<file path="src/rtl/tcd1290d_line_capture.sv">
// Purpose : digitise one TCD1290D line; sample adc_data SAMPLE_DLY cycles after each f2b rise and
//           stream the active pixels (dummies dropped) with start/end-of-line markers.
// Latency : sh/f2b pass through a 2-flop edge detector; a pixel is captured at edge E0+SAMPLE_DLY
//           and pix_valid rises in the following cycle.
// Backpressure : none; the consumer must take one pixel per f2b period.
// Ports   : sys_clk/sys_rst (sync, active high); enable arms new lines; sh/f2b driver timing;
//           adc_data ADC word; pix_* pixel stream; line_done/line_err per-line pulses;
//           line_cnt completed lines; busy = line in progress.
module tcd1290d_line_capture #(
    parameter int          DATA_W        = 12,
    parameter int          LINE_WIDTH    = 2100,
    parameter int          LEAD_DUMMY    = 32,
    parameter int          ACTIVE_PIXELS = 2048,
    parameter int          SAMPLE_DLY    = 6,
    parameter logic [19:0] TIMEOUT       = 20'd100000
) (
    input  logic              sys_clk,
    input  logic              sys_rst,
    input  logic              enable,
    input  logic              sh,
    input  logic              f2b,
    input  logic [DATA_W-1:0] adc_data,
    output logic [DATA_W-1:0] pix_data,
    output logic              pix_valid,
    output logic              pix_sof,
    output logic              pix_eol,
    output logic              line_done,
    output logic              line_err,
    output logic [15:0]       line_cnt,
    output logic              busy
);

    localparam int IDX_W = (LINE_WIDTH > 1) ? $clog2(LINE_WIDTH) : 1;
    localparam int DLY_W = (SAMPLE_DLY > 1) ? $clog2(SAMPLE_DLY) : 1;

    localparam logic [IDX_W-1:0] FIRST_ACT = IDX_W'(LEAD_DUMMY);
    localparam logic [IDX_W-1:0] LAST_ACT  = IDX_W'(LEAD_DUMMY + ACTIVE_PIXELS - 1);
    localparam logic [IDX_W-1:0] LAST_PIX  = IDX_W'(LINE_WIDTH - 1);
    localparam logic [DLY_W-1:0] DLY_LAST  = DLY_W'(SAMPLE_DLY - 1);
    localparam logic [19:0]      TO_LAST   = TIMEOUT - 20'd1;

    localparam logic [1:0] S_IDLE  = 2'd0;
    localparam logic [1:0] S_ARMED = 2'd1;
    localparam logic [1:0] S_DELAY = 2'd2;

    logic [1:0]       state;
    logic             sh_q, sh_q2, f2b_q, f2b_q2;
    logic [IDX_W-1:0] pix_idx;
    logic [DLY_W-1:0] dly_cnt;
    logic [19:0]      to_cnt;
    logic             sh_fall, f2b_rise;

    assign sh_fall  = ~sh_q & sh_q2;
    assign f2b_rise = f2b_q & ~f2b_q2;
    assign busy     = (state != S_IDLE);

    always_ff @(posedge sys_clk) begin
        if (sys_rst) begin
            state     <= S_IDLE;
            sh_q      <= 1'b0;
            sh_q2     <= 1'b0;
            f2b_q     <= 1'b0;
            f2b_q2    <= 1'b0;
            pix_idx   <= '0;
            dly_cnt   <= '0;
            to_cnt    <= '0;
            line_cnt  <= '0;
            pix_data  <= '0;
            pix_valid <= 1'b0;
            pix_sof   <= 1'b0;
            pix_eol   <= 1'b0;
            line_done <= 1'b0;
            line_err  <= 1'b0;
        end else begin
            sh_q   <= sh;
            sh_q2  <= sh_q;
            f2b_q  <= f2b;
            f2b_q2 <= f2b_q;

            pix_valid <= 1'b0;
            pix_sof   <= 1'b0;
            pix_eol   <= 1'b0;
            line_done <= 1'b0;
            line_err  <= 1'b0;

            // A new SH inside a line means the driver restarted: drop the partial
            // line (no pixel even if the capture point coincides) and re-arm if allowed.
            if (state != S_IDLE && sh_fall) begin
                line_err <= 1'b1;
                pix_idx  <= '0;
                to_cnt   <= '0;
                state    <= enable ? S_ARMED : S_IDLE;
            end else begin
                case (state)
                    S_IDLE: begin
                        if (sh_fall && enable) begin
                            state   <= S_ARMED;
                            pix_idx <= '0;
                            to_cnt  <= '0;
                        end
                    end
                    S_ARMED: begin
                        if (f2b_rise) begin
                            state   <= S_DELAY;
                            dly_cnt <= '0;
                        end else if (to_cnt == TO_LAST) begin
                            state    <= S_IDLE;
                            line_err <= 1'b1;
                        end else begin
                            to_cnt <= to_cnt + 20'd1;
                        end
                    end
                    S_DELAY: begin
                        // Extra f2b edges here are a driver fault and are simply ignored.
                        if (dly_cnt == DLY_LAST) begin
                            if (pix_idx >= FIRST_ACT && pix_idx <= LAST_ACT) begin
                                pix_data  <= adc_data;
                                pix_valid <= 1'b1;
                                pix_sof   <= (pix_idx == FIRST_ACT);
                                pix_eol   <= (pix_idx == LAST_ACT);
                            end
                            if (pix_idx == LAST_PIX) begin
                                state     <= S_IDLE;
                                line_done <= 1'b1;
                                line_cnt  <= line_cnt + 16'd1;
                            end else begin
                                pix_idx <= pix_idx + 1'b1;
                                to_cnt  <= '0;
                                state   <= S_ARMED;
                            end
                        end else begin
                            dly_cnt <= dly_cnt + 1'b1;
                        end
                    end
                    default: state <= S_IDLE;
                endcase
            end
        end
    end

endmodule

</file>
<file path="config.mk">
export PLATFORM = asap7
export DESIGN_NAME = tcd1290d_line_capture
export DESIGN_NICKNAME = d
export VERILOG_FILES = /design/src/rtl/tcd1290d_line_capture.sv
export SDC_FILE = /design/constraint.sdc
export NUM_CORES = 1
export LEC_CHECK = 0
export BUFFER_PORTS_ARGS = -buffer_cell BUFx2_ASAP7_75t_R
export CAP_MARGIN = 10
export CORE_AREA = 1.5 1.5 15 15.2
export CORNER = TC
export DETAILED_ROUTE_END_ITERATION = 7
export DIE_AREA = 0 0 16.5 16.7
export GPL_TIMING_DRIVEN = 1
export SETUP_SLACK_MARGIN = 5.0
export SLEW_MARGIN = 20
export SYNTH_ARGS = -nofsm -noshare
export SYNTH_HDL_FRONTEND = slang
export SYNTH_SLANG_ARGS = --single-unit
</file>
<file path="constraint.sdc">
# times in ps, capacitances in fF
create_clock -name sys_clk -period 719 [get_ports sys_clk]
set_input_delay 107.85 -clock sys_clk [delete_from_list [all_inputs] [get_ports sys_clk]]
set_output_delay 107.85 -clock sys_clk [all_outputs]
set_load 5 [all_outputs]
</file>
<file path="asap7_excerpts/config.mk">
# From asap7/config.mk (excerpt)
# The design's config.mk overrides what is set with ?=.
export DONT_USE_CELLS          = *x1p*_ASAP7* *xp*_ASAP7*
export DONT_USE_CELLS          += SDF* ICG*
export IO_PLACER_H             ?= M4
export IO_PLACER_V             ?= M5
export MIN_ROUTING_LAYER       ?= M2
export MIN_CLK_ROUTING_LAYER   ?= M4
export MAX_ROUTING_LAYER       ?= M7
</file>
<file path="asap7_excerpts/tech.lef">
# From asap7/lef/asap7_tech_1x_201209.lef (excerpt)
LAYER M1
  TYPE ROUTING ;
  DIRECTION VERTICAL ;
  PITCH 0.036 ;
  WIDTH 0.018 ;
END M1
LAYER M2
  TYPE ROUTING ;
  DIRECTION HORIZONTAL ;
  WIDTH 0.018 ;
  PITCH 0.045 0.036 ;
END M2
LAYER M3
  TYPE ROUTING ;
  DIRECTION VERTICAL ;
  PITCH 0.036 ;
  WIDTH 0.018 ;
END M3
LAYER M4
  TYPE ROUTING ;
  DIRECTION HORIZONTAL ;
  PITCH 0.048 ;
  WIDTH 0.024 ;
END M4
LAYER M5
  TYPE ROUTING ;
  DIRECTION VERTICAL ;
  PITCH 0.048 ;
  WIDTH 0.024 ;
END M5
LAYER M6
  TYPE ROUTING ;
  DIRECTION HORIZONTAL ;
  PITCH 0.064 ;
  WIDTH 0.032 ;
END M6
LAYER M7
  TYPE ROUTING ;
  DIRECTION VERTICAL ;
  PITCH 0.064 ;
  WIDTH 0.032 ;
  TYPE ROUTING ;
  DIRECTION VERTICAL ;
END M7
# From asap7/lef/asap7sc7p5t_28_R_1x_220121a.lef (excerpt)
SITE asap7sc7p5t
  CLASS CORE ;
  SIZE 0.054 BY 0.270 ;
END asap7sc7p5t
</file>
<file path="asap7_excerpts/setRC.tcl">
# From asap7/setRC.tcl (excerpt)
# Resistance in kohm and capacitance in fF, per um of wire. Final timing uses extracted values instead.
set_layer_rc -layer M2 -resistance 4.62311E-02 -capacitance 1.84542E-01
set_layer_rc -layer M3 -resistance 3.63251E-02 -capacitance 1.53955E-01
set_layer_rc -layer M4 -resistance 2.03083E-02 -capacitance 1.89434E-01
set_layer_rc -layer M5 -resistance 1.93005E-02 -capacitance 1.71593E-01
set_layer_rc -layer M6 -resistance 1.18619E-02 -capacitance 1.76146E-01
set_layer_rc -layer M7 -resistance 1.25311E-02 -capacitance 1.47030E-01
set_wire_rc -signal -resistance 3.23151E-02 -capacitance 1.73323E-01
set_wire_rc -clock -resistance 5.13971E-02 -capacitance 1.44549E-01
</file>
<file path="asap7_excerpts/cells.lib">
/* An excerpt, not the whole library; the values are those that the flow read. Cells: for some kinds
   of gate, the type with the most instances after synthesis of run 1. It also covers part of the
   worst setup path after synthesis of run 1. Some of that path's arcs have their delay table, with
   only the index points near the path's slews and loads. Of an arc's conditions, only those that
   set its delay on the path are kept. The other tables are samples, cut to their first index
   points. All files have the units and conditions of the first. Other cells, attributes and tables
   are omitted. */
/* asap7/lib/NLDM/asap7sc7p5t_INVBUF_RVT_TT_nldm_220122.lib.gz */
library (asap7sc7p5t_INVBUF_RVT_TT_nldm_211120) {
  delay_model : table_lookup;
  capacitive_load_unit (1,ff);
  leakage_power_unit : "1pW";
  time_unit : "1ps";
  voltage_unit : "1V";
  nom_temperature : 25;
  nom_voltage : 0.7;
  operating_conditions (PVT_0P7V_25C) {
    process : 1;
    temperature : 25;
    voltage : 0.7;
  }
  power_lut_template (power_template_7x7_x1) {
    variable_1 : input_transition_time;
    variable_2 : total_output_net_capacitance;
  }
  cell (INVx1_ASAP7_75t_R) {
    area : 0.04374;
    leakage_power () {
      value : 51.1588;
    }
    pin (Y) {
      direction : output;
      function : "!A";
      internal_power () {
        related_pin : "A";
        rise_power (power_template_7x7_x1) {
          index_1 ("5, 10, 20");
          index_2 ("0.72, 1.44");
          values ( \
            "0.121576, 0.124757", \
            "0.116237, 0.119238", \
            "0.114365, 0.116262" \
          );
        }
      }
    }
    pin (A) {
      direction : input;
      capacitance : 0.619928;
      rise_capacitance : 0.619928;
      fall_capacitance : 0.619647;
    }
  }
}
/* asap7/lib/NLDM/asap7sc7p5t_OA_RVT_TT_nldm_211120.lib.gz */
library (asap7sc7p5t_OA_RVT_TT_nldm_211120) {
  lu_table_template (delay_template_7x7_x1) {
    variable_1 : input_net_transition;
    variable_2 : total_output_net_capacitance;
  }
  cell (OAI21x1_ASAP7_75t_R) {
    area : 0.11664;
    pin (Y) {
      direction : output;
      function : "(!A1 * !A2) + (!B)";
      timing () {
        related_pin : "B";
        timing_sense : negative_unate;
        timing_type : combinational;
        when : "(!A1 * A2)";
        cell_rise (delay_template_7x7_x1) {
          index_1 ("10, 20");
          index_2 ("0.72, 1.44, 2.88");
          values ( \
            "7.60253, 9.22537, 12.1412", \
            "10.0604, 12.2765, 15.8883" \
          );
        }
      }
    }
    pin (A1) {
      direction : input;
      capacitance : 1.1124;
      rise_capacitance : 1.1124;
      fall_capacitance : 1.09705;
    }
    pin (A2) {
      direction : input;
      capacitance : 0.952497;
      rise_capacitance : 0.952497;
      fall_capacitance : 0.952422;
    }
    pin (B) {
      direction : input;
      capacitance : 1.25069;
      rise_capacitance : 1.24855;
      fall_capacitance : 1.25069;
    }
  }
}
/* asap7/lib/NLDM/asap7sc7p5t_SEQ_RVT_TT_nldm_220123.lib */
library (asap7sc7p5t_SEQ_RVT_TT_nldm_220123) {
  lu_table_template (delay_template_7x7) {
    variable_1 : input_net_transition;
    variable_2 : total_output_net_capacitance;
  }
  power_lut_template (passive_power_template_7x1) {
    variable_1 : input_transition_time;
  }
  cell (DFFHQNx1_ASAP7_75t_R) {
    area : 0.2916;
    leakage_power () {
      value : 229.737;
    }
    pin (QN) {
      direction : output;
      function : "IQN";
      timing () {
        related_pin : "CLK";
        timing_sense : non_unate;
        timing_type : rising_edge;
        cell_fall (delay_template_7x7) {
          index_1 ("5, 10");
          index_2 ("2.88, 5.76");
          values ( \
            "58.9449, 71.3712", \
            "60.6831, 73.1098" \
          );
        }
      }
    }
    pin (CLK) {
      direction : input;
      capacitance : 0.474736;
      rise_capacitance : 0.474467;
      fall_capacitance : 0.474736;
      internal_power () {
        when : "(!D * !QN)";
        fall_power (passive_power_template_7x1) {
          index_1 ("5, 10, 20");
          values ( \
            "0.573837, 0.570405, 0.564506" \
          );
        }
      }
    }
    pin (D) {
      direction : input;
      capacitance : 0.558822;
      rise_capacitance : 0.558822;
      fall_capacitance : 0.555706;
    }
    ff (IQN,IQNN) {
      clocked_on : "CLK";
      next_state : "!D";
    }
  }
}
/* asap7/lib/NLDM/asap7sc7p5t_SIMPLE_RVT_TT_nldm_211120.lib.gz */
library (asap7sc7p5t_SIMPLE_RVT_TT_nldm_211120) {
  lu_table_template (delay_template_7x7_x1) {
    variable_1 : input_net_transition;
    variable_2 : total_output_net_capacitance;
  }
  cell (AND2x2_ASAP7_75t_R) {
    area : 0.08748;
    leakage_power () {
      value : 149.786;
    }
    pin (Y) {
      direction : output;
      function : "(A * B)";
    }
    pin (A) {
      direction : input;
      capacitance : 0.483326;
      rise_capacitance : 0.483326;
      fall_capacitance : 0.470103;
    }
    pin (B) {
      direction : input;
      capacitance : 0.526322;
      rise_capacitance : 0.526025;
      fall_capacitance : 0.526322;
    }
  }
  cell (NAND2x1_ASAP7_75t_R) {
    area : 0.08748;
    leakage_power () {
      value : 91.2355;
    }
    pin (Y) {
      direction : output;
      function : "(!A) + (!B)";
    }
    pin (A) {
      direction : input;
      capacitance : 0.990183;
      rise_capacitance : 0.990183;
      fall_capacitance : 0.953971;
    }
    pin (B) {
      direction : input;
      capacitance : 0.990331;
      rise_capacitance : 0.988843;
      fall_capacitance : 0.990331;
    }
  }
  cell (OR3x1_ASAP7_75t_R) {
    area : 0.08748;
    pin (Y) {
      direction : output;
      function : "(A) + (B) + (C)";
      timing () {
        related_pin : "B";
        timing_sense : positive_unate;
        timing_type : combinational;
        cell_fall (delay_template_7x7_x1) {
          index_1 ("20, 40");
          index_2 ("1.44, 2.88, 5.76");
          values ( \
            "34.5532, 40.4876, 50.7821", \
            "39.0772, 45.0603, 55.3883" \
          );
        }
      }
      timing () {
        related_pin : "C";
        timing_sense : positive_unate;
        timing_type : combinational;
        cell_fall (delay_template_7x7_x1) {
          index_1 ("5, 10, 20");
          index_2 ("0.72, 1.44");
          values ( \
            "27.9606, 31.5357", \
            "29.074, 32.6708", \
            "31.1625, 34.7543" \
          );
        }
      }
    }
    pin (A) {
      direction : input;
      capacitance : 0.591509;
      rise_capacitance : 0.591509;
      fall_capacitance : 0.589412;
    }
    pin (B) {
      direction : input;
      capacitance : 0.553062;
      rise_capacitance : 0.541743;
      fall_capacitance : 0.553062;
    }
    pin (C) {
      direction : input;
      capacitance : 0.553348;
      rise_capacitance : 0.540973;
      fall_capacitance : 0.553348;
    }
  }
  cell (OR4x1_ASAP7_75t_R) {
    area : 0.10206;
    pin (Y) {
      direction : output;
      function : "(A) + (B) + (C) + (D)";
      timing () {
        related_pin : "C";
        timing_sense : positive_unate;
        timing_type : combinational;
        cell_fall (delay_template_7x7_x1) {
          index_1 ("20, 40");
          index_2 ("2.88, 5.76");
          values ( \
            "49.7185, 60.7637", \
            "53.553, 64.5761" \
          );
        }
      }
    }
    pin (A) {
      direction : input;
      capacitance : 0.596175;
      rise_capacitance : 0.596175;
      fall_capacitance : 0.592498;
    }
    pin (B) {
      direction : input;
      capacitance : 0.551855;
      rise_capacitance : 0.541074;
      fall_capacitance : 0.551855;
    }
    pin (C) {
      direction : input;
      capacitance : 0.547777;
      rise_capacitance : 0.537029;
      fall_capacitance : 0.547777;
    }
    pin (D) {
      direction : input;
      capacitance : 0.567232;
      rise_capacitance : 0.554792;
      fall_capacitance : 0.567232;
    }
  }
  cell (OR5x1_ASAP7_75t_R) {
    area : 0.11664;
    pin (Y) {
      direction : output;
      function : "(A) + (B) + (C) + (D) + (E)";
      timing () {
        related_pin : "E";
        timing_sense : positive_unate;
        timing_type : combinational;
        cell_fall (delay_template_7x7_x1) {
          index_1 ("20, 40, 80");
          index_2 ("2.88, 5.76, 11.52");
          values ( \
            "60.2208, 72.0801, 92.6114", \
            "63.4548, 75.3126, 95.836", \
            "68.4875, 80.4544, 101.062" \
          );
        }
      }
    }
    pin (A) {
      direction : input;
      capacitance : 0.516661;
      rise_capacitance : 0.516661;
      fall_capacitance : 0.515297;
    }
    pin (B) {
      direction : input;
      capacitance : 0.469667;
      rise_capacitance : 0.458156;
      fall_capacitance : 0.469667;
    }
    pin (C) {
      direction : input;
      capacitance : 0.468006;
      rise_capacitance : 0.456165;
      fall_capacitance : 0.468006;
    }
    pin (D) {
      direction : input;
      capacitance : 0.468636;
      rise_capacitance : 0.457041;
      fall_capacitance : 0.468636;
    }
    pin (E) {
      direction : input;
      capacitance : 0.505944;
      rise_capacitance : 0.493509;
      fall_capacitance : 0.505944;
    }
  }
}
</file>
# Word level (Yosys, flattened, before mapping)
# Cells that the tools add are included.
[op_classes] mux=27 n_bitwise=8 addsub=4 reduce_logical=17 eq_ne=17 magnitude_cmp=2
[op_table] op="$mux W20" count=5
[op_table] op="$pmux W20 S3" count=1
[op_table] op="$mux W12" count=3
[op_table] op="$eq A12 B12 Y1 const B" count=2
[op_table] op="$pmux W12 S2" count=1
[op_table] op="$add A20 B1 Y20 const B" count=1
[op_table] op="$eq A20 B17 Y1 const B" count=1
[op_table] op="$add A16 B1 Y16 const B" count=1
[op_table] op="$reduce_and A4 Y1" count=4
[op_table] op="$ne A2 B2 Y1 const B" count=7
[op_table] op="$add A12 B1 Y12 const B" count=1
[op_table] op="$eq A12 B6 Y1 const B" count=1
[op_table] op="$ge A12 B6 Y1 const B" count=1
[op_table] op="$le A12 B12 Y1 const B" count=1
[op_table] op="$mux W2" count=5
[op_table] op="$mux W1" count=8
[op_table] op="$mux W3" count=2
[op_table] op="$ne A3 B3 Y1 const B" count=2
[op_table] op="$not A1 Y1" count=6
[op_table] op="$pmux W2 S3" count=1
[op_table] op="$pmux W3 S2" count=1
[op_table] op="$reduce_and A6 Y1" count=1
[op_table] op="$reduce_bool A2 Y1" count=3
[op_table] op="$reduce_or A5 Y1" count=1
[op_table] op="other kinds (12)" count=15
[totals] out_inout_bits=34 elab_cells=90 reg_bits=74

# Longest topological paths before layout
# Gate-level depths: netlist of run 1.
[depth] depth_word=6 ltp_mapped=9 depth_no_buf=7

# Worst setup path before layout of run 1
# OpenSTA, ideal clock, no wires.
[synth_path] kind="reg-to-reg" startpoint="register to_cnt[2]" endpoint="register to_cnt[19]" n_path_buf=0 arrival_ps=301.3 required_ps=697.6 stages_incl_launch_ff=7 slack_ps=396.3 cell_sequence="DFFHQNx1 > OR4x1 > OR3x1 > OR5x1 > OR3x1 > OR3x1 > OAI21x1"
[synth_via] elab_chain_cells=4
[synth_lines] item="from (decl)" line_no="50" source="logic [19:0] to_cnt;"
[synth_lines] item="from (signal assigned)" line_no="110" source="to_cnt <= to_cnt + 20'd1;"
[synth_lines] item="$add A20 B1 Y20" line_no="110"
[synth_lines] item="$mux W20" line_no="106" source="end else if (to_cnt == TO_LAST) begin"
[synth_lines] item="$mux W20" line_no="103" source="if (f2b_rise) begin"
[synth_lines] item="$pmux W20 S3" line_no="94" source="case (state)"
# Parallel ways exist; a longest one is shown, timed or not. The select of a mux whose other input is x is not followed.
# A chain may end at the register's enable or synchronous reset.

# Worst setup path after layout of run 1
[layout_path] startpoint="register state[0]" endpoint="register line_cnt[15]"
[layout_via] elab_chain_cells=4
[layout_lines] item="from (decl)" line_no="46" source="logic [1:0] state;"
[layout_lines] item="from (signal assigned)" line_no="92" source="state <= enable ? S_ARMED : S_IDLE;"
[layout_lines] item="$reduce_bool A2 Y1" line_no="88" source="if (state != S_IDLE && sh_fall) begin"
[layout_lines] item="$logic_and A1 B1 Y1" line_no="88"
[layout_lines] item="$not A1 Y1 (no source line)"
[layout_lines] item="$reduce_and A4 Y1 (no source line) (*)"
[layout_lines] item="to (signal assigned)" line_no="125" source="line_cnt <= line_cnt + 16'd1;"
[layout_lines] item="to (decl)" line_no="29" source="output logic [15:0] line_cnt,"
# Mark *: on every way between the ends. The rest lies on a longest branch, timed or not.

# Cells and area after synthesis of run 1, for the excerpt's cell types
[synth_cells_by_type] cell_type="DFFHQNx1" count=74 total_area_um2=21.578
[synth_cells_by_type] cell_type="INVx1" count=68 total_area_um2=2.974
[synth_cells_by_type] cell_type="AND2x2" count=28 total_area_um2=2.449
[synth_cells_by_type] cell_type="NAND2x1" count=27 total_area_um2=2.362
[synth_cells_by_type] cell_type="OR3x1" count=26 total_area_um2=2.274
[synth_cells_by_type] cell_type="OR4x1" count=19 total_area_um2=1.939
[synth_cells_by_type] cell_type="OAI21x1" count=16 total_area_um2=1.866
[synth_cells_by_type] cell_type="OR5x1" count=7 total_area_um2=0.816
[synth_cells_by_type] cell_type="types not in the excerpt (25)" count=163 total_area_um2=17.219
[synth_cells_by_type] cell_type="total" count=428 total_area_um2=53.479

# Slew, load and delay along the worst setup path after synthesis of run 1
# OpenSTA, ideal clock, no wires.
[synth_launch] kind="reg-to-reg" launch_clock_arrival_ps=0.0
[synth_arcs] cell_type="DFFHQNx1" arc="CLK -> QN" edge_in_out="rise -> fall" input_transition_ps=0.0 output_load_fF=3.25 cell_delay_ps=58.8
[synth_arcs] cell_type="OR4x1" arc="C -> Y" edge_in_out="fall -> fall" input_transition_ps=37.3 output_load_fF=3.51 cell_delay_ps=55.4
[synth_arcs] cell_type="OR3x1" arc="A -> Y" edge_in_out="fall -> fall" input_transition_ps=32.9 output_load_fF=3.10 cell_delay_ps=43.6
[synth_arcs] cell_type="OR5x1" arc="E -> Y" edge_in_out="fall -> fall" input_transition_ps=27.8 output_load_fF=3.19 cell_delay_ps=62.8
[synth_arcs] cell_type="OR3x1" arc="B -> Y" edge_in_out="fall -> fall" input_transition_ps=33.7 output_load_fF=1.67 cell_delay_ps=38.6
[synth_arcs] cell_type="OR3x1" arc="C -> Y" edge_in_out="fall -> fall" input_transition_ps=18.7 output_load_fF=1.25 cell_delay_ps=33.5
[synth_arcs] cell_type="OAI21x1" arc="B -> Y" edge_in_out="fall -> rise" input_transition_ps=15.6 output_load_fF=0.56 cell_delay_ps=8.5
[synth_path_end] arrival_ps=301.3 required_ps=697.6 slack_ps=396.3

==> results of run 1 <==
synth_stat cells, types with 11 or more instances:
| library cell | count | share of area, % |
|---|---|---|
| DFFHQNx1 | 74 | 40 |
| AO21x1 | 13 | 2.1 |
| OR3x1 | 26 | 4.3 |
| OA21x2 | 13 | 2.5 |
| OAI21x1 | 16 | 3.5 |
| AND3x1 | 23 | 3.8 |
| BUFx2 | 11 | 1.5 |
| INVx1 | 68 | 5.6 |
| NAND2x1 | 27 | 4.4 |
| AND2x2 | 28 | 4.6 |
| NOR2x1 | 21 | 3.4 |
| OA211x2 | 18 | 3.9 |
| OR4x1 | 19 | 3.6 |
stage by stage:
step / worst slack, ps / instance area [sq um]
2_1_floorplan: 396 / 53.5
3_3_place_gp: 315 / 58.8
3_5_place_dp: 310 / 58.8
4_1_cts: 364 / 61.1
5_1_grt: 351 / 61.1
6_report: 363 / 61.1
cell usage in the layout, fill, tap and decap left out, types with 7 or more instances in the layout:
| cell type | count |
|---|---|
| OA211x2 | 18 |
| NAND2x1 | 27 |
| BUFx2 | 50 |
| OR4x1 | 19 |
| AO22x1 | 8 |
| DFFHQNx1 | 74 |
| OAI21x1 | 16 |
| BUFx4 | 9 |
| AND4x1 | 10 |
| NOR2x1 | 21 |
| OA21x2 | 13 |
| OR3x1 | 26 |
| AND2x2 | 28 |
| XNOR2x2 | 8 |
| INVx1 | 68 |
| OR5x1 | 7 |
| AO21x1 | 13 |
| OR2x2 | 8 |
| AND3x1 | 23 |
flip-flops by register name (all words and copies together), names as in the netlist, 2 cells and up:
| name | cells |
|---|---|
| to_cnt | 20 |
| line_cnt | 16 |
| pix_data | 12 |
| pix_idx | 12 |
| dly_cnt | 3 |
| state | 2 |
worst min-delay path by stage:
stage          startpoint         end  slack, ps  cells after the start
2_1_floorplan  to_cnt[19]  to_cnt[19]         53                      1
3_3_place_gp        f2b_q      f2b_q2         56                      1
3_5_place_dp        f2b_q      f2b_q2         55                      1
4_1_cts             f2b_q      f2b_q2         56                      1
5_1_grt             f2b_q      f2b_q2         56                      1
6_report            f2b_q      f2b_q2         55                      1
metal layers:
metal	routed length, um	GRT usage [%]	vias up	share of wire [%]
M1	-	-	1561	-
M2	429	10.4	2048	41
M3	492	8.72	187	47
M4	97	2.28	36	9.2
M5	30	1.61	0	2.9
M6	0	0	0	0
M7	0	0	-	0
report_power, final:
| group | switching (W) | internal [W] |
|---|---|---|
| Clock | 0.0000429 | 0.0000592 |
| Combinational | 0.00000742 | 0.00000451 |
| Sequential | 0.000000611 | 0.000122 |
| Total | 0.0000510 | 0.000185 |
kinds of logic after synthesis:
logic type      share of synthesized area [%]
simple gates                             30.9
buf+inv                                  7.82
compound gates                           17.3
flops                                    40.3
xor+xnor                                 3.63
final cells by class:
cell class	count	area (sq um)	share of cell area, %
Clock buffer	15	2.20	3.60
Tap cell	100	2.92	4.77
Sequential cell	74	21.6	35.3
Timing Repair Buffer	50	3.65	5.97
Clock inverter	1	0.0729	0.119
Multi-Input combinational cell	271	27.7	45.4
Inverter	68	2.97	4.87
worst max-delay path: stages (launching register included):
cell	delay, ps
DFFHQNx1	59
INVx1	38
OR4x1	52
OR5x1	71
OR5x1	66
OR4x1	44
NAND2x1	12
==> results_dict.tcl, run 1 <==
set metrics [dict create \
    cts_hold_buf 0 \
    vdd_drop_max_v 0.000931 \
    slew_headroom_pct 36.4 \
    reg2reg_depth 6 \
    synth.distinct_cells 33 \
    crit_fanout 11 \
    first_pass_iters 3 \
    setup_viol 0 \
    drive_gt1_share_pct 30.9 \
    post_drt_wl_per_cell_um 1.81 \
    post_cts_resized 0 \
    tightest_slew_ps 203 \
    drtIter0Drc 154 \
    synth_ff_type "DFFHQNx1" \
    io_pins 51 \
    clk_root_buffer_cell "BUFx4" \
    fill_cells 855 \
    hpwl_um 782 \
    dr_total_vias 3832 \
    min_period_ps 356 \
    gp_congestion 0.530 \
    grt_remaining_overflow 0 \
    slew_violations 0 \
    viasPerCell 6.62 \
    grt_usage_pct 4.70 \
    finalPower_w 0.000236 \
    r2r-end "line_cnt[15]" \
    outcome "finished clean" \
    synthToLayoutAreaGrowth_pct 14.3 \
    clock_path_buffers 2 \
    synthArstFlopShare_pct 0 \
    hold_class "reg2reg" \
    timing.rr.start "state[0]" \
    crit_end "line_cnt[15]" \
    rsz0062_at_grt "no" \
    numCtsBuffers 9 \
    drc 0 \
    ys_seq_area_share_pct 40.3 \
    worstSetupPathType "reg2reg" \
    nNetsFinal 491 \
    reg2reg_slack_ps 363 \
    required_ps 770 \
    row_count 50 \
    netlist_instances 428 \
    crit_path_start_kind "register" \
    crit_start "state[0]" \
    cts_tree "done" \
    maxCapViolCount 0 \
    die_h_um 16.7 \
    max_freq_ghz 2.81 \
    grt_max_degree 35 \
    layout.cells.non_filler 579 \
    final_antenna_net_count 0 \
    place_inst 563 \
    portBuffers 50 \
    synth_area_per_cell_sq_um 0.125 \
    p_leak_nw 57.5 \
    synth_area_sq_um 53.5 \
    start_util_pct 29.5 \
    clk_pin_slew_ps 23 \
    diodes 0 \
    ys_ff_latch 74 \
    crit_arrival_ps 407 \
    synth_warnings 1 \
    fin_skew_ps 4.00 \
    cts_htree_levels 3 \
    finalCritPeriodShare_pct 49.5 \
    final_hold_viol_count 0 \
    grt_pass1_wl_um 1670 \
    postLayoutCoreUtil_pct 33.7 \
    fp.dieW_um 16.5 \
    coreArea_sq_um 182 \
    postCtsSetupBuffers 0 \
    hold_slack_ps 55.2 \
    synth_nets 445 \
    pwr_density_cell_mw_per_mm2 3870 \
    crit_path_end_kind "register" \
    clock_latency_ps 63 \
    wirelength_um 1050 \
    tns_ps 0 \
    cts.sinks 74 \
    die_area_sq_um 276 \
    grt_pass1_vias 3544 \
]
(Power assumes the default switching activity.)
==> run 2, diff against run 1 <==
==> constraint.sdc (replaced) <==
# times in ps, capacitances in fF
create_clock -name sys_clk -period 310 [get_ports sys_clk]
set_input_delay 46.5 -clock sys_clk [delete_from_list [all_inputs] [get_ports sys_clk]]
set_output_delay 46.5 -clock sys_clk [all_outputs]
set_load 5 [all_outputs]
==> run 2 against run 1 <==
Clock-buffer cell count down 1. Hold slack worse by 44 ps. Utilization up 4.1 points. The run now ends with setup timing unresolved. Die area unchanged. Final cell count up 13%. Critical endpoint is now line_cnt[7]. Register-to-register slack worse by 370 ps. Sequential power up 130%. Non-clock buffer count up 75. Via count up 7.5%.
==> results_dict.tcl, run 2 (same netlist as run 1, synthesis figures left out) <==
set metrics [dict create \
    cts_htree_levels 3 \
    final_hold_viol_count 0 \
    finalCritPeriodShare_pct 101 \
    pre_cts_slack_ps -3.39 \
    reg2reg_depth 7 \
    hold_slack_ps 10.8 \
    timing.rr.start "state[0]" \
    nNetsFinal 567 \
    grt_remaining_overflow 0 \
    cp_num_buf_inv 2 \
    pwr-share-comb_pct 6.5 \
    hold_class "in2reg" \
    p_clk_share_pct 45.5 \
    p_leak_nw 73.5 \
    clk_pin_slew_ps 26 \
    final_cell_mix "DFFHQNx1 (74), BUFx3 (71), INVx1 (67)" \
    top_regs "to_cnt (20), line_cnt (16)" \
    drive_gt1_share_pct 41.6 \
    clock_latency_ps 64 \
    fin_skew_ps 3.98 \
    viasPerCell 6.29 \
    dr_wl_m4_um 104 \
    crit_fanout 5 \
    synthToLayoutAreaGrowth_pct 28.3 \
    setup_ws_ps -2.97 \
    numCtsBuffers 9 \
    start_util_pct 29.5 \
    io_pins 51 \
    die_h_um 16.7 \
    dr_wl_m3_um 574 \
    diodes 0 \
    tightest_slew_ps 76.9 \
    grt_usage_pct 5.15 \
    min_to "pix_data[3]" \
    violations "setup timing" \
    cts.sinks 74 \
    critPathSlowestCell "DFFHQNx1" \
    hp-start "adc_data[3]" \
    worst_path_most_repeated_cell "OR5x1" \
    final_common_cell "DFFHQNx1" \
    crit_path_end_kind "register" \
    dr_total_vias 4121 \
    wl_m2_um 445 \
    final_antenna_net_count 0 \
    r2r-end "line_cnt[7]" \
    drtIter0Drc 77 \
    finalPower_w 0.000589 \
    p_sw_w 0.000130 \
    wirelength_um 1150 \
    hpwl_um 877 \
    top_register "to_cnt" \
    hold_depth 2 \
    pwr-share-seq_pct 48.0 \
    first_pass_iters 2 \
    pwr_density_cell_mw_per_mm2 8590 \
    slowest_delay_ps 60 \
    worstPathCellList "INVx1 -> OR4x1 -> OR5x1 -> BUFx3 -> OR5x1 -> XNOR2x2 -> AND2x2" \
    max_freq_ghz 3.20 \
    rsz0062_at_grt "yes" \
    p_int_w 0.000459 \
    maxCapViolCount 0 \
    post_drt_wl_per_cell_um 1.76 \
    coreArea_sq_um 182 \
    gp_congestion 0.569 \
    swShare_pct 22.1 \
    worstSetupPathType "reg2reg" \
    slew_violations 0 \
    fp.dieW_um 16.5 \
    required_ps 367 \
    grt_max_degree 33 \
    grt_pass1_vias 3898 \
    drc 0 \
    grt_pass1_wl_um 1850 \
    portBuffers 50 \
    setup_viol 1 \
    cts_tree "done" \
    clock_path_buffers 2 \
    outcome "finished, violations left" \
    crit_path_start_kind "register" \
    slew_headroom_pct 76.0 \
    vdd_drop_max_v 0.00229 \
    row_count 50 \
    die_area_sq_um 276 \
    crit_arrival_ps 370 \
    reg2reg_slack_ps -3 \
    postLayoutCoreUtil_pct 37.8 \
    largest_reg_flops 20 \
    path_delay_family "simple AND/OR/NAND/NOR gates" \
    clk_root_buffer_cell "BUFx4" \
    crit_start "state[0]" \
    min_period_ps 313 \
]
-- run 2: worst register-to-register path, stage delays in order, from the launching register on --
cell and delay, ps:
DFFHQNx1 60, INVx1 15, OR4x1 45, OR5x1 60, BUFx3 28, OR5x1 48, XNOR2x2 31, AND2x2 19
-- run 2: cell type report --
class | instances | area, sq um
well taps | 100 | 2.92
fillers | 885 | 113
repair buffers | 125 | 10.3
multi-input cells | 272 | 28.2
flip-flops and latches | 74 | 21.6
clock buffers | 14 | 2.38
clock inverters | 2 | 0.219
inverters | 68 | 2.99
-- run 2: routing by layer --
layer	track usage (%)	share of wire, %	vias to the layer above
M1	-	-	1716
M2	10.9	39	2187
M3	10.5	50	175
M4	2.25	9.0	43
M5	1.40	2.4	0
M6	0	0	0
M7	0	0	-
-- run 2: per-stage QoR --
stage               instance area (sq um)  cells  setup TNS [ps]
finish                               68.6    655           -2.97
CTS                                  67.6    646           -1.56
floorplan                            53.7    428           -24.2
detailed placement                   64.0    620           -6.16
global route                         68.6    655           -19.3
global placement                     64.0    620               0
-- run 2: timing repair --
action,in CTS,in global routing
cloned,1,0
endpoints found under the setup margin,8,25
pin swaps,3,11
hold buffers,2,0
hold endpoints to repair,2,0
setup buffers,7,9
resized for setup,4,5
-- run 2: power groups by stage --
stage / logic [W] / clock network, W / registers [W]
2_1_floorplan: 0.0000237 / 0 / 0.000295
3_3_place_gp: 0.0000353 / 0 / 0.000295
3_5_place_dp: 0.0000356 / 0 / 0.000295
4_1_cts: 0.0000370 / 0.000271 / 0.000283
5_1_grt: 0.0000401 / 0.000280 / 0.000283
6_report: 0.0000382 / 0.000268 / 0.000283
-- run 2: worst max path at each step --
stage | to | slack [ps] | cells past startpoint
after floorplan | to_cnt[19] | -11 | 6
after global placement | line_cnt[15] | 2 | 6
after detailed placement | line_cnt[15] | -3 | 6
after CTS | line_cnt[7] | -2 | 7
after global routing | line_cnt[7] | -10 | 7
final | line_cnt[7] | -3 | 7
==> run 3, diff against run 2 <==
--- a/config.mk
+++ b/config.mk
@@ -12,6 +12,7 @@
 export DETAILED_ROUTE_END_ITERATION = 7
 export DIE_AREA = 0 0 16.5 16.7
 export GPL_TIMING_DRIVEN = 1
+export REMOVE_ABC_BUFFERS = 1
 export SETUP_SLACK_MARGIN = 5.0
 export SLEW_MARGIN = 20
 export SYNTH_ARGS = -nofsm -noshare
==> run 3 against run 2 <==
The run still ends with setup timing unresolved. First-iteration DRC count up 51%. Worst setup slack better by 0.68 ps. Largest power group unchanged. Hold slack worse by 1.0 ps. Highest routed layer unchanged. Register-to-register slack about the same. Global-route usage down 0.091 points. Die area unchanged. Critical path depth unchanged. Largest cell class unchanged. Via count unchanged. Final cell count up 0.46%.
==> results_dict.tcl, run 3 (same netlist as run 1, synthesis figures left out) <==
set metrics [dict create \
    hp-start "adc_data[3]" \
    p_leak_nw 73.7 \
    clk_root_buffer_cell "BUFx4" \
    die_h_um 16.7 \
    top_regs "to_cnt (20), line_cnt (16)" \
    hold_class "in2reg" \
    fp.dieW_um 16.5 \
    cts.sinks 74 \
    clock_latency_ps 65 \
    min_period_ps 312 \
    required_ps 362 \
    tightest_slew_ps 69.7 \
    timing.rr.start "state[0]" \
    largest_reg_flops 20 \
    pwr-share-comb_pct 6.6 \
    final_antenna_net_count 0 \
    pwr-share-seq_pct 49.0 \
    crit_arrival_ps 365 \
    clk_pin_slew_ps 26 \
    fin_skew_ps 4.18 \
    grt_max_degree 30 \
    hold_slack_ps 9.76 \
    vdd_drop_max_v 0.00231 \
    reg2reg_slack_ps -2 \
    worstSetupPathType "reg2reg" \
    pre_cts_slack_ps -3.13 \
    finalCritPeriodShare_pct 101 \
    nNetsFinal 570 \
    top_register "to_cnt" \
    cts_htree_levels 3 \
    grt_pass1_wl_um 1840 \
    outcome "finished, violations left" \
    p_clk_share_pct 44.4 \
    cts_tree "done" \
    synthToLayoutAreaGrowth_pct 28.4 \
    diodes 0 \
    setup_ws_ps -2.29 \
    gp_congestion 0.543 \
    hold_depth 2 \
    place_inst 623 \
    violations "setup timing" \
    crit_path_end_kind "register" \
    reg2reg_depth 7 \
    crit_fanout 5 \
    grt_pass1_vias 4019 \
    final_hold_viol_count 0 \
    io_pins 51 \
    maxCapViolCount 0 \
    grt_usage_pct 5.06 \
    first_pass_iters 4 \
    portBuffers 50 \
    tns_ps -2.29 \
    clock_path_buffers 2 \
    dr_total_vias 4121 \
    grt_remaining_overflow 0 \
    hpwl_um 855 \
    layout.cells.non_filler 658 \
    crit_path_start_kind "register" \
    p_int_w 0.000448 \
    slew_headroom_pct 78.2 \
    start_util_pct 29.5 \
    wirelength_um 1130 \
    min_to "pix_data[3]" \
    swShare_pct 22.4 \
    final_common_cell "DFFHQNx1" \
    r2r-end "line_cnt[7]" \
    row_count 50 \
    coreArea_sq_um 182 \
    rsz0062_at_grt "yes" \
    pwr_density_cell_mw_per_mm2 8400 \
    final_cell_mix "DFFHQNx1 (74), BUFx3 (71), INVx1 (68)" \
    die_area_sq_um 276 \
    post_drt_wl_per_cell_um 1.72 \
    viasPerCell 6.26 \
    max_freq_ghz 3.20 \
    setup_viol 1 \
    p_sw_w 0.000129 \
    drc 0 \
    slew_violations 0 \
    numCtsBuffers 9 \
    crit_start "state[0]" \
    postLayoutCoreUtil_pct 37.8 \
    drive_gt1_share_pct 41.4 \
    drtIter0Drc 116 \
]
## run 3: layout make-up
class,instances,area (sq um)
sequential,74,21.6
clock inverter,3,0.248
tap,100,2.92
clock buffer,13,2.20
fill,838,113
timing repair buffer,128,10.7
multi-input combinational,272,28.1
inverter,68,2.97
## run 3: how the worst max path moves through the flow
stage                   end  slack, ps
3_5_place_dp    line_cnt[7]         -3
2_1_floorplan  line_cnt[15]        -22
5_1_grt         line_cnt[7]         -8
6_report        line_cnt[7]         -2
3_3_place_gp    line_cnt[7]          3
4_1_cts         line_cnt[7]       -0.6
## run 3: critical path, cell delays in order, from the launching register on
cell and delay, ps:
DFFHQNx1 61, INVx1 16, OR4x1 41, OR5x1 58, BUFx3 28, OR5x1 47
XNOR2x2 30, AND2x2 19
## run 3: routing by layer
| layer | share of wire, % | GRT usage, % | routed length [um] | vias to the layer above |
|---|---|---|---|---|
| M1 | - | - | - | 1722 |
| M2 | 40 | 10.8 | 455 | 2182 |
| M3 | 48 | 9.72 | 539 | 186 |
| M4 | 9.8 | 2.61 | 111 | 31 |
| M5 | 2.2 | 1.60 | 25 | 0 |
| M6 | 0 | 0 | 0 | 0 |
| M7 | 0 | 0 | 0 | - |
## run 3: power by group through the flow
stage	combinational, W	clock (W)	sequential [W]
final	0.0000382	0.000256	0.000283
after global routing	0.0000401	0.000269	0.000283
after CTS	0.0000350	0.000259	0.000283
after detailed placement	0.0000341	0	0.000295
after global placement	0.0000340	0	0.000295
after floorplan	0.0000194	0	0.000295
## run 3: what timing repair did
action,in CTS,in global routing
gates resized for setup,2,4
hold endpoints to repair,3,0
setup buffers,2,13
pin swaps,3,14
hold buffers,3,0
endpoints found under the setup margin,11,26
cloned,0,1
## run 3: stage by stage
step / power, W / cell area [sq um]
after global routing: 0.000592 / 68.7
final: 0.000577 / 68.7
after floorplan: 0.000315 / 52.3
after CTS: 0.000577 / 67.2
after detailed placement: 0.000329 / 64.3
after global placement: 0.000329 / 64.3
